**config.mk**
```make
export PLATFORM = ihp-sg13g2
export DESIGN_NAME = mem_access_scheduler
export DESIGN_NICKNAME = d
export VERILOG_FILES = /design/src/rtl/mem_access_scheduler_pkg.sv /design/src/rtl/mem_tag_queue.sv /design/src/rtl/mem_access_scheduler.sv
export SDC_FILE = /design/constraint.sdc
export NUM_CORES = 1
export LEC_CHECK = 0
export BUFFER_PORTS_ARGS = -buffer_cell sg13g2_buf_2
export CORE_MARGIN = 24
export CORE_UTILIZATION = 57
export CTS_CLUSTER_SIZE = 8
export DETAILED_ROUTE_END_ITERATION = 10
export PLACE_DENSITY = 0.95
export SYNTH_ARGS = -nofsm -noshare
export SYNTH_HDL_FRONTEND = slang
export SYNTH_SLANG_ARGS = --single-unit
```
**constraint.sdc**
```tcl
create_clock -name clk -period 3.2 [get_ports clk]
set_clock_uncertainty 0.15 [all_clocks]
set_input_delay 0.32 -clock clk [delete_from_list [all_inputs] [get_ports clk]]
set_output_delay 0.32 -clock clk [all_outputs]
set_load 0.03 [all_outputs]
```
**src/rtl/mem_access_scheduler_pkg.sv**
```systemverilog
// Shared types for the memory access scheduler.
//   memory_source_e : identifies who issued a memory access (tag queue payload)
//   REQ_*           : bit positions of each requester in req/gnt vectors
package mem_access_scheduler_pkg;

  typedef enum logic [1:0] {
    IFMAP_BUFFER  = 2'd0,
    WEIGHT_BUFFER = 2'd1,
    COMPRESSOR    = 2'd2,
    NONE          = 2'd3
  } memory_source_e;

  localparam int NUM_REQ    = 3;
  localparam int REQ_IFMAP  = 0;
  localparam int REQ_WEIGHT = 1;
  localparam int REQ_COMP   = 2;

endpackage

```
**src/rtl/mem_tag_queue.sv**
```systemverilog
// In-order tag FIFO remembering the issuer of every in-flight read.
// Ports:
//   clk, rst         clock, synchronous active-high reset
//   flush            empties the queue (layer start)
//   push, push_src   enqueue the source of a newly issued read
//   pop              dequeue the head on a read return
//   head_src         source at the head of the queue
//   count            number of entries held
//   empty, full      occupancy flags
// A push and a pop in the same cycle are accepted even when full.
module mem_tag_queue
  import mem_access_scheduler_pkg::*;
#(
  parameter int DEPTH = 16
) (
  input  logic                     clk,
  input  logic                     rst,
  input  logic                     flush,
  input  logic                     push,
  input  memory_source_e           push_src,
  input  logic                     pop,
  output memory_source_e           head_src,
  output logic [$clog2(DEPTH):0]   count,
  output logic                     empty,
  output logic                     full
);

  localparam int PTR_W = $clog2(DEPTH);
  localparam int CNT_W = PTR_W + 1;

  memory_source_e     store [DEPTH];
  logic [PTR_W-1:0]   wr_ptr;
  logic [PTR_W-1:0]   rd_ptr;
  logic               push_ok;
  logic               pop_ok;

  assign empty    = (count == '0);
  assign full     = (count == CNT_W'(DEPTH));
  assign push_ok  = push & (~full | pop);
  assign pop_ok   = pop & ~empty;
  assign head_src = store[rd_ptr];

  always_ff @(posedge clk) begin
    if (rst || flush) begin
      wr_ptr <= '0;
      rd_ptr <= '0;
      count  <= '0;
    end else begin
      if (push_ok) wr_ptr <= wr_ptr + 1'b1;
      if (pop_ok)  rd_ptr <= rd_ptr + 1'b1;
      case ({push_ok, pop_ok})
        2'b10:   count <= count + 1'b1;
        2'b01:   count <= count - 1'b1;
        default: count <= count;
      endcase
    end
  end

  // Payload storage carries no reset; validity is tracked by the pointers.
  always_ff @(posedge clk) begin
    if (push_ok) store[wr_ptr] <= push_src;
  end

endmodule

```
**src/rtl/mem_access_scheduler.sv**
```systemverilog
// Shares one external memory port between the decompressor (ifmap reads),
// the weight buffer (reads) and the compressor (writes).
// Round-robin grant, one access per cycle, per-requester address counters,
// in-order tracking of read returns routed back to their issuer.
// Ports:
//   clk, rst                         clock, synchronous active-high reset
//   start                            reload bases, flush tracking, clear error
//   ifmap_base/weight_base/comp_base base addresses sampled on start
//   req[2:0], comp_wdata             requests ([0] ifmap, [1] weight, [2] comp)
//   gnt[2:0]                         one-hot grant in the issue cycle
//   mem_addr, mem_read_valid,
//   mem_write_valid, mem_write_data  memory issue port
//   mem_data, mem_valid              memory read return
//   rd_data, rd_valid[1:0]           return routed to ifmap [0] / weight [1]
//   outstanding                      reads in flight
//   err_unexp_rsp                    sticky: return seen with nothing in flight
module mem_access_scheduler
  import mem_access_scheduler_pkg::*;
#(
  parameter int ADDR_W    = 16,
  parameter int DATA_W    = 32,
  parameter int MAX_OUTST = 16
) (
  input  logic                         clk,
  input  logic                         rst,
  input  logic                         start,
  input  logic [ADDR_W-1:0]            ifmap_base,
  input  logic [ADDR_W-1:0]            weight_base,
  input  logic [ADDR_W-1:0]            comp_base,
  input  logic [2:0]                   req,
  input  logic [DATA_W-1:0]            comp_wdata,
  output logic [2:0]                   gnt,
  output logic [ADDR_W-1:0]            mem_addr,
  output logic                         mem_read_valid,
  output logic                         mem_write_valid,
  output logic [DATA_W-1:0]            mem_write_data,
  input  logic [DATA_W-1:0]            mem_data,
  input  logic                         mem_valid,
  output logic [DATA_W-1:0]            rd_data,
  output logic [1:0]                   rd_valid,
  output logic [$clog2(MAX_OUTST):0]   outstanding,
  output logic                         err_unexp_rsp
);

  logic [ADDR_W-1:0]  addr_cnt [NUM_REQ];
  logic [1:0]         rr_ptr;
  logic [2:0]         elig;
  logic [1:0]         cand0;
  logic [1:0]         cand1;
  logic [1:0]         cand2;
  logic [1:0]         sel;
  logic               any_elig;
  logic               issue;
  logic               pop;
  logic               q_full;
  logic               q_empty;
  memory_source_e     q_head;
  memory_source_e     push_src;

  function automatic logic [1:0] next_req(input logic [1:0] idx);
    return (idx == 2'd2) ? 2'd0 : idx + 2'd1;
  endfunction

  // Reads are held back once the tag queue is full; writes never need a tag.
  assign elig = {req[REQ_COMP], req[REQ_WEIGHT] & ~q_full, req[REQ_IFMAP] & ~q_full};

  always_comb begin
    cand0    = rr_ptr;
    cand1    = next_req(cand0);
    cand2    = next_req(cand1);
    sel      = cand0;
    any_elig = 1'b1;
    if (elig[cand0])      sel = cand0;
    else if (elig[cand1]) sel = cand1;
    else if (elig[cand2]) sel = cand2;
    else                  any_elig = 1'b0;
  end

  assign issue           = any_elig & ~rst & ~start;
  assign gnt             = issue ? (3'b001 << sel) : 3'b000;
  assign mem_addr        = issue ? addr_cnt[sel] : '0;
  assign mem_read_valid  = gnt[REQ_IFMAP] | gnt[REQ_WEIGHT];
  assign mem_write_valid = gnt[REQ_COMP];
  assign mem_write_data  = comp_wdata;
  assign push_src        = gnt[REQ_IFMAP] ? IFMAP_BUFFER : WEIGHT_BUFFER;

  // Returns are routed in the same cycle they arrive, using the queue head.
  assign pop         = mem_valid & ~q_empty & ~rst & ~start;
  assign rd_data     = mem_data;
  assign rd_valid[0] = pop & (q_head == IFMAP_BUFFER);
  assign rd_valid[1] = pop & (q_head == WEIGHT_BUFFER);

  mem_tag_queue #(
    .DEPTH (MAX_OUTST)
  ) u_tag_queue (
    .clk      (clk),
    .rst      (rst),
    .flush    (start),
    .push     (mem_read_valid),
    .push_src (push_src),
    .pop      (pop),
    .head_src (q_head),
    .count    (outstanding),
    .empty    (q_empty),
    .full     (q_full)
  );

  always_ff @(posedge clk) begin
    if (rst) begin
      rr_ptr        <= 2'd0;
      err_unexp_rsp <= 1'b0;
      for (int i = 0; i < NUM_REQ; i++) addr_cnt[i] <= '0;
    end else if (start) begin
      rr_ptr               <= 2'd0;
      err_unexp_rsp        <= 1'b0;
      addr_cnt[REQ_IFMAP]  <= ifmap_base;
      addr_cnt[REQ_WEIGHT] <= weight_base;
      addr_cnt[REQ_COMP]   <= comp_base;
    end else begin
      if (issue) begin
        rr_ptr        <= next_req(sel);
        addr_cnt[sel] <= addr_cnt[sel] + 1'b1;
      end
      if (mem_valid && q_empty) err_unexp_rsp <= 1'b1;
    end
  end

endmodule

```
==> results_dict.tcl, run 1 <==
set metrics [dict create \
    outcome "finished with violations" \
    violations "max-fanout violations" \
    cts_buffers 17 \
    period_share_pct 90.7 \
    yosysTopAreaCellShare_pct 37.9 \
    wl_per_cell_um 28.7 \
    overflow 0 \
    max_freq_mhz 344 \
    grt_usage_pct 9.61 \
    p_leak_nw 479 \
    synth_simple_gate_area_share_pct 22.4 \
    antenna_found_initial 0 \
    timing_hold_violations_final 0 \
    drt_first_pass_iters 5 \
    initial_core_util_pct 59.5 \
    hold-path-cell-count 3 \
    p_seq_share_pct 60.2 \
    crit_type "reg -> out" \
    synthMuxAreaShare_pct 4.11 \
    maxSlewViolCount 0 \
    fin_util_pct 63.6 \
    synth.avg_cell_area_um2 14.5 \
    cts-root-buf "buf_4" \
    ys_types 38 \
    synthMostInstantiatedCell "buf_1" \
    worstSetupEndpointType "output pin" \
    insertion_delay_ns 0.34 \
    seq_area_frac_synth_pct 37.9 \
    rsz0062_at_grt "no" \
    combPwrFrac_pct 12.1 \
    synthXorXnorAreaFrac_pct 2.54 \
    synthToLayoutAreaGrowth_pct 6.82 \
    synthTopCellsByCount "buf_1, dfrbpq_1, o21ai_1" \
    critPathSlowestCell "o21ai_1" \
    intPower_w 0.00198 \
    synth_compound_area_share_pct 17.2 \
    reg2reg_depth 11 \
    power_density_nw_per_um2 215 \
    syn_area_um2 10900 \
    wirelength_mm 24.8 \
    worst_hold_startpoint "mem_valid" \
    viasPerCell 6.78 \
    p_sw_w 0.000520 \
    maxCapViolCount 0 \
    die_w_um 186 \
    regToRegStartpoint "u_tag_queue.count[0]" \
    cp_max_fo 8 \
    core-area_um2 18200 \
    cts_tree "built" \
    cts_sinks 84 \
    n_antenna_cell 0 \
    cts_buffer_depth 2 \
    post_cts_resized 0 \
    drtIter0Drc 460 \
    dieArea_um2 34600 \
    die_h_um 186 \
    switching_share_pct 20.8 \
    io_pins 212 \
    synth_comb_area_leader "simple AND/OR/NAND/NOR gates" \
    fin_tns_setup_ns 0 \
    yosys-top-cells-area "dfrbpq_1, buf_1, o21ai_1, a22oi_1, nor2_1" \
    synth_ff_type "dfrbpq_1" \
    tightest_slew_ns 0.541 \
    postCtsHoldBufs 0 \
    finalCriticalPeriod_ns 2.90 \
    critPathRequiredTime_ns 2.73 \
    path_clk_slew_ns 0.04 \
    synth_cells 749 \
    startpoint "u_tag_queue.count[0]" \
    setup_viol 0 \
    yosys_warnings 2 \
    port_buffers 83 \
    gp_congestion 0.507 \
    ys_ff_latch 84 \
    path_cells "nor4_2 -> nand2_2 -> o21ai_1 -> buf_1 -> buf_1 -> or2_1 -> a221oi_1 -> nor2_1 -> buf_2" \
    drv_fanout 1 \
    std_cell_rows 35 \
    drive_above_1_share_pct 12.8 \
    cpPeakStageDelay_ns 0.40 \
    tapCellCount 0 \
    nets 975 \
    h-tree-depth 4 \
    grt_max_degree 17 \
    grt_pass1_wl_mm 37.9 \
    worstPathArrival_ns 2.43 \
    postRouteAntennaNets 0 \
    ir_drop_v 0.00419 \
    yosysTopAreaCell "dfrbpq_1" \
    dp_hpwl_mm 19.4 \
    slew_headroom_pct 78.4 \
    vias 5874 \
    crit_top_cell "buf_1" \
    first_global_vias 5575 \
    clockPowerShare_pct 27.7 \
    cts_setup_buffers 0 \
    cp-start-kind "flop" \
    drc 0 \
    min_path_type "in -> reg" \
]
-- worst paths after layout --
path / endpoint / slack (ns)
setup / recovery: mem_addr[15] / 0.30
hold / removal: err_unexp_rsp / 0.04
setup reg to reg: addr_cnt[1][14] / 0.41
hold reg to reg: u_tag_queue.store[13] / 0.14
-- cells in the final DEF (no fill, tap or decap), drive strengths merged, types with 20 or more instances in the layout --
master,n
o21ai,75
nand4,25
or2,39
a221oi,20
nand2,35
nand3,27
buf,165
tiehi,84
nor2,72
inv,42
a22oi,59
dfrbpq,84
nor3,31
-- layout make-up --
class	instances	area, µm²
Inverter	30	165
Tie cell	84	610
Sequential cell	84	4120
Timing Repair Buffer	148	1220
Multi-Input combinational cell	491	5020
Fill cell	908	6630
Clock inverter	12	65.3
Clock buffer	17	392
-- power by group through the flow --
stage / logic [W] / clock network [W] / registers, W
detailed placement: 0.000290 / 0 / 0.00152
floorplan: 0.000290 / 0 / 0.00151
finish: 0.000302 / 0.000691 / 0.00150
global route: 0.000330 / 0.000736 / 0.00151
CTS: 0.000294 / 0.000695 / 0.00150
global placement: 0.000283 / 0 / 0.00152
-- critical path, delay by kind of cell (launching register included) --
family	cells	cell delay, ns
simple gates	4	0.67
compound gates	2	0.59
buf+inv	3	0.58
flops	1	0.26
-- registers in the layout (all words and copies together), names as in the netlist, named ones only --
| name | cells |
|---|---|
| addr_cnt | 48 |
| u_tag_queue.rd_ptr | 4 |
| u_tag_queue.wr_ptr | 4 |
| err_unexp_rsp | 1 |
| cand0 | 2 |
| u_tag_queue.store | 16 |
| u_tag_queue.count | 5 |
-- metal layers --
metal | GRT usage [%] | up-vias | wire length (µm)
Metal1 | - | 2756 | -
Metal2 | 23.8 | 2645 | 11400
Metal3 | 15.0 | 462 | 10800
Metal4 | 0.718 | 11 | 2510
Metal5 | 0 | - | 68
-- logic make-up (layout without fill, tap and decap cells) --
kind of cell,after synthesis,count (layout)
AO/OA/AOI/OAI,177,177
XOR/XNOR,19,19
buffers and inverters,173,207
multiplexers,19,19
other,1,84
flip-flops,84,84
AND/OR/NAND/NOR,276,276
-- stage by stage --
stage,setup slack [ns],area [µm²],hold slack (ns),instances,total power (W)
floorplan,1.06,11500,0.112,832,0.00180
global placement,0.641,11100,0.122,837,0.00180
detailed placement,0.499,11100,0.131,837,0.00181
CTS,0.312,11600,0.0319,866,0.00249
global route,0.121,11600,0.0409,866,0.00257
finish,0.296,11600,0.0408,866,0.00250
No activity file was read; power rests on OpenSTA's default activity.
==> run 2: changes to the inputs <==
- CELL_PAD_IN_SITES_DETAIL_PLACEMENT: unset -> 0
- CELL_PAD_IN_SITES_GLOBAL_PLACEMENT: unset -> 1
- CORE_UTILIZATION: 57 -> 43
==> run 2 against run 1 <==
  * The flow still finishes with violations (max-fanout violations)
  * Sequential cell count unchanged
  * Hold slack improved by 0.050 ns
  * Critical path depth is the same
  * Sequential share of layout area fell by 1.1 points
  * Die area up 24%
  * Setup slack improved by 0.038 ns
==> results_dict.tcl, run 2 (same netlist as run 1, synthesis figures left out) <==
set metrics [dict create \
    fin_tns_setup_ns 0 \
    io_pins 212 \
    multi_input_area_um2 5020 \
    wl_metal4_mm 1.02 \
    seq_area_um2 4120 \
    cp_max_fo 8 \
    fillers 1485 \
    nets 976 \
    final_cell_mix "dfrbpq_1, tiehi, buf_2" \
    min_path_type "in -> reg" \
    holdPathEnd "err_unexp_rsp" \
    worstPathArrival_ns 2.40 \
    reg2reg_slack_ns 0.47 \
    critPathBufInv 4 \
    initial_core_util_pct 44.2 \
    wirelength_mm 24.9 \
    cts_buffer_depth 2 \
    p_leak_nw 841 \
    rsz0062_at_grt "no" \
    tightest_slew_ns 0.480 \
    stdcell_count 867 \
    slew_headroom_pct 80.9 \
    largest_reg_flops 48 \
    critPathRequiredTime_ns 2.73 \
    cp-start-kind "flop" \
    fin_util_pct 48.7 \
    tapCellCount 0 \
    postLayoutCellArea_um2 12000 \
    regToRegStartpoint "u_tag_queue.count[0]" \
    setup_viol 0 \
    path_cells "or4_2 -> o21ai_1 -> buf_1 -> a21oi_1 -> nor2_1 -> nand2_1 -> inv_1 -> buf_1 -> buf_2" \
    vias 5493 \
    cts-root-buf "buf_8" \
    post_cts_resized 0 \
    grt_max_degree 17 \
    power_density_nw_per_um2 244 \
    outcome "finished with violations" \
    postPlaceCellArea_um2 11100 \
    maxSlewViolCount 0 \
    grt_pass1_wl_mm 37.5 \
    cpPeakStageDelay_ns 0.31 \
    cts_setup_buffers 0 \
    cts_tree "built" \
    reg2reg_depth 11 \
    timing_hold_violations_final 0 \
    cts_buffers 17 \
    grt_usage_pct 7.74 \
    drt_first_pass_iters 4 \
    reg_top3 "addr_cnt: 48 flops, u_tag_queue.store: 16 flops, u_tag_queue.count: 5 flops" \
    cts_sinks 84 \
    overflow 0 \
    hold-path-cell-count 3 \
    path_delay_family "buffers and inverters" \
    die_w_um 207 \
    wl_metal3_mm 10.8 \
    dp_cells 835 \
    viasPerCell 6.34 \
    path_clk_slew_ns 0.03 \
    drtIter0Drc 452 \
    port_buffers 83 \
    h-tree-depth 4 \
    worst_hold_startpoint "mem_valid" \
    drv_fanout 1 \
    period_share_pct 89.6 \
    antenna_found_initial 0 \
    std_cell_rows 41 \
    first_global_vias 5424 \
    maxCapViolCount 0 \
    wl_per_cell_um 28.8 \
    drc 0 \
    ir_drop_v 0.00419 \
    n_antenna_cell 0 \
    max_freq_mhz 349 \
    dp_hpwl_mm 19.7 \
    synthToLayoutAreaGrowth_pct 10.2 \
    postRouteAntennaNets 0 \
    drive_above_1_share_pct 12.9 \
    worstSetupEndpointType "output pin" \
    drt-metal2-wl_mm 13.1 \
    top_register "addr_cnt" \
    gp_congestion 0.526 \
    core-area_um2 24500 \
    dieArea_um2 42800 \
    crit_type "reg -> out" \
    crit_top_cell "buf_1" \
    r2r-end "addr_cnt[1][12]" \
    finalCriticalPeriod_ns 2.87 \
    critPathSlowestCell "or4_2" \
    postCtsHoldBufs 0 \
    violations "max-fanout violations" \
    die_h_um 207 \
    insertion_delay_ns 0.30 \
]
-- run 2: cell types whose count changed in the layout (fill, tap and decap cells not counted) --
cell    previous run  this run
buf_16             0        16
buf_8             16         1
buf_2             83        84
buf_4              1         0
-- run 2: through the flow --
| stage | setup slack [ns] | total power (W) | hold slack, ns |
|---|---|---|---|
| 6_report | 0.334 | 0.00292 | 0.0904 |
| 3_5_place_dp | 0.464 | 0.00181 | 0.124 |
| 3_3_place_gp | 0.514 | 0.00181 | 0.124 |
| 4_1_cts | 0.259 | 0.00292 | 0.0758 |
| 5_1_grt | 0.143 | 0.00301 | 0.0730 |
| 2_1_floorplan | 1.06 | 0.00180 | 0.112 |
-- run 2: final cells by class --
type / instances / area share, %
Multi-Input combinational cell: 491 / 42.0
Sequential cell: 84 / 34.4
Timing Repair Buffer: 149 / 10.3
Clock buffer: 17 / 6.27
Tie cell: 84 / 5.10
Inverter: 30 / 1.38
Clock inverter: 12 / 0.546
-- run 2: layer usage --
layer / vias up / GRT usage (%) / part of all wire [%]
Metal1: 2755 / - / -
Metal2: 2541 / 19.8 / 53
Metal3: 197 / 11.8 / 43
Metal4: 0 / 0.250 / 4.1
Metal5: - / 0 / 0
-- run 2: worst min-delay path, cell delays in order --
cell and delay [ns]:
buf_2 0.08, a21oi_1 0.07, nor2_1 0.03
-- run 2: how the worst max path moves through the flow --
stage               cells after the start  slack, ns                  from         endpoint
floorplan                              10       1.06  u_tag_queue.count[0]           gnt[2]
global placement                       11       0.51                req[2]  addr_cnt[2][15]
detailed placement                     13       0.46                req[2]   addr_cnt[2][9]
CTS                                     9       0.26  u_tag_queue.count[0]           gnt[2]
global route                            9       0.14  u_tag_queue.count[0]           gnt[1]
finish                                  9       0.33  u_tag_queue.count[0]           gnt[1]
-- run 2: where the power goes --
part	switching [W]	total, W	internal, W
combinational	0.000193	0.000303	0.000109
sequential	0.0000234	0.00151	0.00148
clock	0.000352	0.00111	0.000759
==> run 3: changes to the inputs <==
- CORE_UTILIZATION: 43 -> 44
- SYNTH_HIERARCHICAL: unset -> 1
==> run 3 against run 2 <==
  * Cell count increased by 1.0%
  * Critical endpoint is now mem_addr[12]
  * Setup slack improved by 0.025 ns
  * Highest routed layer is now Metal5
  * The run still ends with max-fanout violations unresolved
  * Synthesized area up 5.3%
  * Core utilization is 3.9 points higher
  * Non-clock buffer count down 13
  * Sequential share of layout area increased by 3.0 points
  * Via count is 3.1% lower
  * Global-route usage down 0.057 points
  * Die area is 2.2% higher
  * Clock-buffer cell count is the same
  * Synthesized cell count down 3.2%
  * Critical path type unchanged
==> results_dict.tcl, run 3 <==
set metrics [dict create \
    max_freq_mhz 352 \
    drt_first_pass_iters 4 \
    period_share_pct 88.8 \
    violations "max-fanout violations" \
    min_path_type "in -> reg" \
    first_global_vias 5523 \
    maxSlewViolCount 0 \
    dp_hpwl_mm 20.4 \
    initial_core_util_pct 45.8 \
    vias 5322 \
    ir_drop_v 0.0101 \
    cts-root-buf "buf_8" \
    yosys_warnings 5 \
    port_buffers 83 \
    cts_buffers 17 \
    holdPathEnd "err_unexp_rsp" \
    postRouteAntennaNets 0 \
    maxCapViolCount 0 \
    std_cell_rows 41 \
    multi_input_area_um2 5310 \
    gp_congestion 0.515 \
    seq_area_frac_synth_pct 42.9 \
    path_cells "nor4_2 -> and2_1 -> nand2b_1 -> a22oi_1 -> o21ai_1 -> buf_1 -> buf_1 -> mux2_1 -> a22oi_1 -> nor2_1 -> buf_2" \
    yosysTopAreaCellShare_pct 42.9 \
    p_total_w 0.00322 \
    largest_reg_flops 48 \
    top_register "addr_cnt" \
    die_h_um 209 \
    grt_pass1_wl_mm 38.8 \
    drive_above_1_share_pct 13.0 \
    worstPathArrival_ns 2.37 \
    hold_ws_ns 0.0574 \
    cts_tree "built" \
    setup_viol 0 \
    outcome "finished with violations" \
    drtIter0Drc 237 \
    path_clk_slew_ns 0.03 \
    synthTopCellsByCount "buf_1, dfrbpq_1, o21ai_1" \
    overflow 0 \
    yosys-top-cells-area "dfrbpq_1, mux2_1, buf_1, a22oi_1, o21ai_1" \
    worst_hold_startpoint "mem_valid" \
    grt_max_degree 17 \
    r2r-end "addr_cnt[2][12]" \
    seq_area_um2 4900 \
    power_density_nw_per_um2 246 \
    insertion_delay_ns 0.30 \
    postCtsHoldBufs 0 \
    io_pins 212 \
    drv_fanout 1 \
    n_antenna_cell 0 \
    synth.avg_cell_area_um2 15.8 \
    cpPeakStageDelay_ns 0.26 \
    tapCellCount 0 \
    critPathSlowestCell "a22oi_1" \
    yosysTopAreaCell "dfrbpq_1" \
    synth_cells 725 \
    reg_top3 "addr_cnt: 48 flops, u_tag_queue/store: 32 flops, u_tag_queue/count: 5 flops" \
    drc 0 \
    fin_util_pct 52.6 \
    cts_setup_buffers 0 \
    antenna_found_initial 0 \
    post_cts_resized 0 \
    path_delay_family "buffers and inverters" \
    ys_ff_latch 100 \
    fillers 1408 \
    critPathRequiredTime_ns 2.73 \
    core-area_um2 24900 \
    synth_ff_type "dfrbpq_1" \
    grt_usage_pct 7.68 \
    p_leak_nw 808 \
    finalCriticalPeriod_ns 2.84 \
    h-tree-depth 4 \
    cts_sinks 100 \
    cp-start-kind "flop" \
    crit_type "reg -> out" \
    die_w_um 209 \
    cts_buffer_depth 2 \
    tightest_slew_ns 0.534 \
    reg2reg_slack_ns 0.37 \
    critPathBufInv 3 \
    cp_max_fo 8 \
    worst-path-stages 11 \
    reg2reg_depth 12 \
    rsz0062_at_grt "no" \
    nets 985 \
    timing_hold_violations_final 0 \
    fin_tns_setup_ns 0 \
    ys_types 38 \
    final_cell_mix "dfrbpq_1, tiehi, buf_2" \
    wirelength_mm 25.5 \
    wl_per_cell_um 29.1 \
    slew_headroom_pct 78.7 \
    syn_area_um2 11400 \
    synthToLayoutAreaGrowth_pct 14.8 \
    hold-path-cell-count 3 \
    dieArea_um2 43700 \
    regToRegStartpoint "u_tag_queue/count[3]" \
    worstSetupEndpointType "output pin" \
    viasPerCell 6.08 \
]
==> run 3: kinds of logic (layout without fill, tap and decap cells) <==
group | count (synthesis) | in the layout | synth area share (%)
AND/OR/NAND/NOR | 236 | 236 | 19.2
AO/OA/AOI/OAI | 156 | 156 | 13.8
buffers and inverters | 150 | 197 | 10.5
flip-flops | 100 | 100 | 42.9
multiplexers | 61 | 61 | 11.1
XOR/XNOR | 19 | 19 | 2.41
other | 3 | 107 | 0.191
==> run 3: worst max-delay path by stage <==
stage                           end            startpoint
floorplan           addr_cnt[2][15]  u_tag_queue/count[0]
global placement    addr_cnt[2][15]  u_tag_queue/count[3]
detailed placement  addr_cnt[2][15]  u_tag_queue/count[3]
CTS                    mem_addr[12]  u_tag_queue/count[3]
global route           mem_addr[12]  u_tag_queue/count[3]
finish                 mem_addr[12]  u_tag_queue/count[3]
==> run 3: layer usage <==
| metal | GRT usage, % | wire length (µm) | up-vias |
|---|---|---|---|
| Metal4 | 0.492 | 1000 | 2 |
| Metal5 | 0 | 3 | - |
| Metal2 | 18.1 | 12600 | 2414 |
| Metal1 | - | - | 2732 |
| Metal3 | 12.7 | 11800 | 174 |
==> run 3: tightest hold or removal path, stage by stage <==
cell	delay (ns)
buf_2	0.06
a21oi_1	0.06
nor2b_1	0.03
==> run 3: area by class of cell <==
type,instances,area share [%]
multi-input combinational,472,40.5
sequential,100,37.4
timing repair buffer,136,8.68
tie,107,5.92
clock buffer,17,5.72
inverter,32,1.34
clock inverter,12,0.498
==> run 3: power breakdown <==
| part | total (W) | switching [W] | internal [W] |
|---|---|---|---|
| combinational | 0.000291 | 0.000176 | 0.000115 |
| sequential | 0.00179 | 0.0000248 | 0.00176 |
| clock | 0.00114 | 0.000385 | 0.000760 |
==> run 3: through the flow <==
step	std cells	cell area (µm²)	setup WS (ns)
floorplan	829	12200	0.639
global placement	847	12300	0.508
detailed placement	847	12300	0.425
CTS	876	13100	0.346
global route	876	13100	0.187
finish	876	13100	0.359
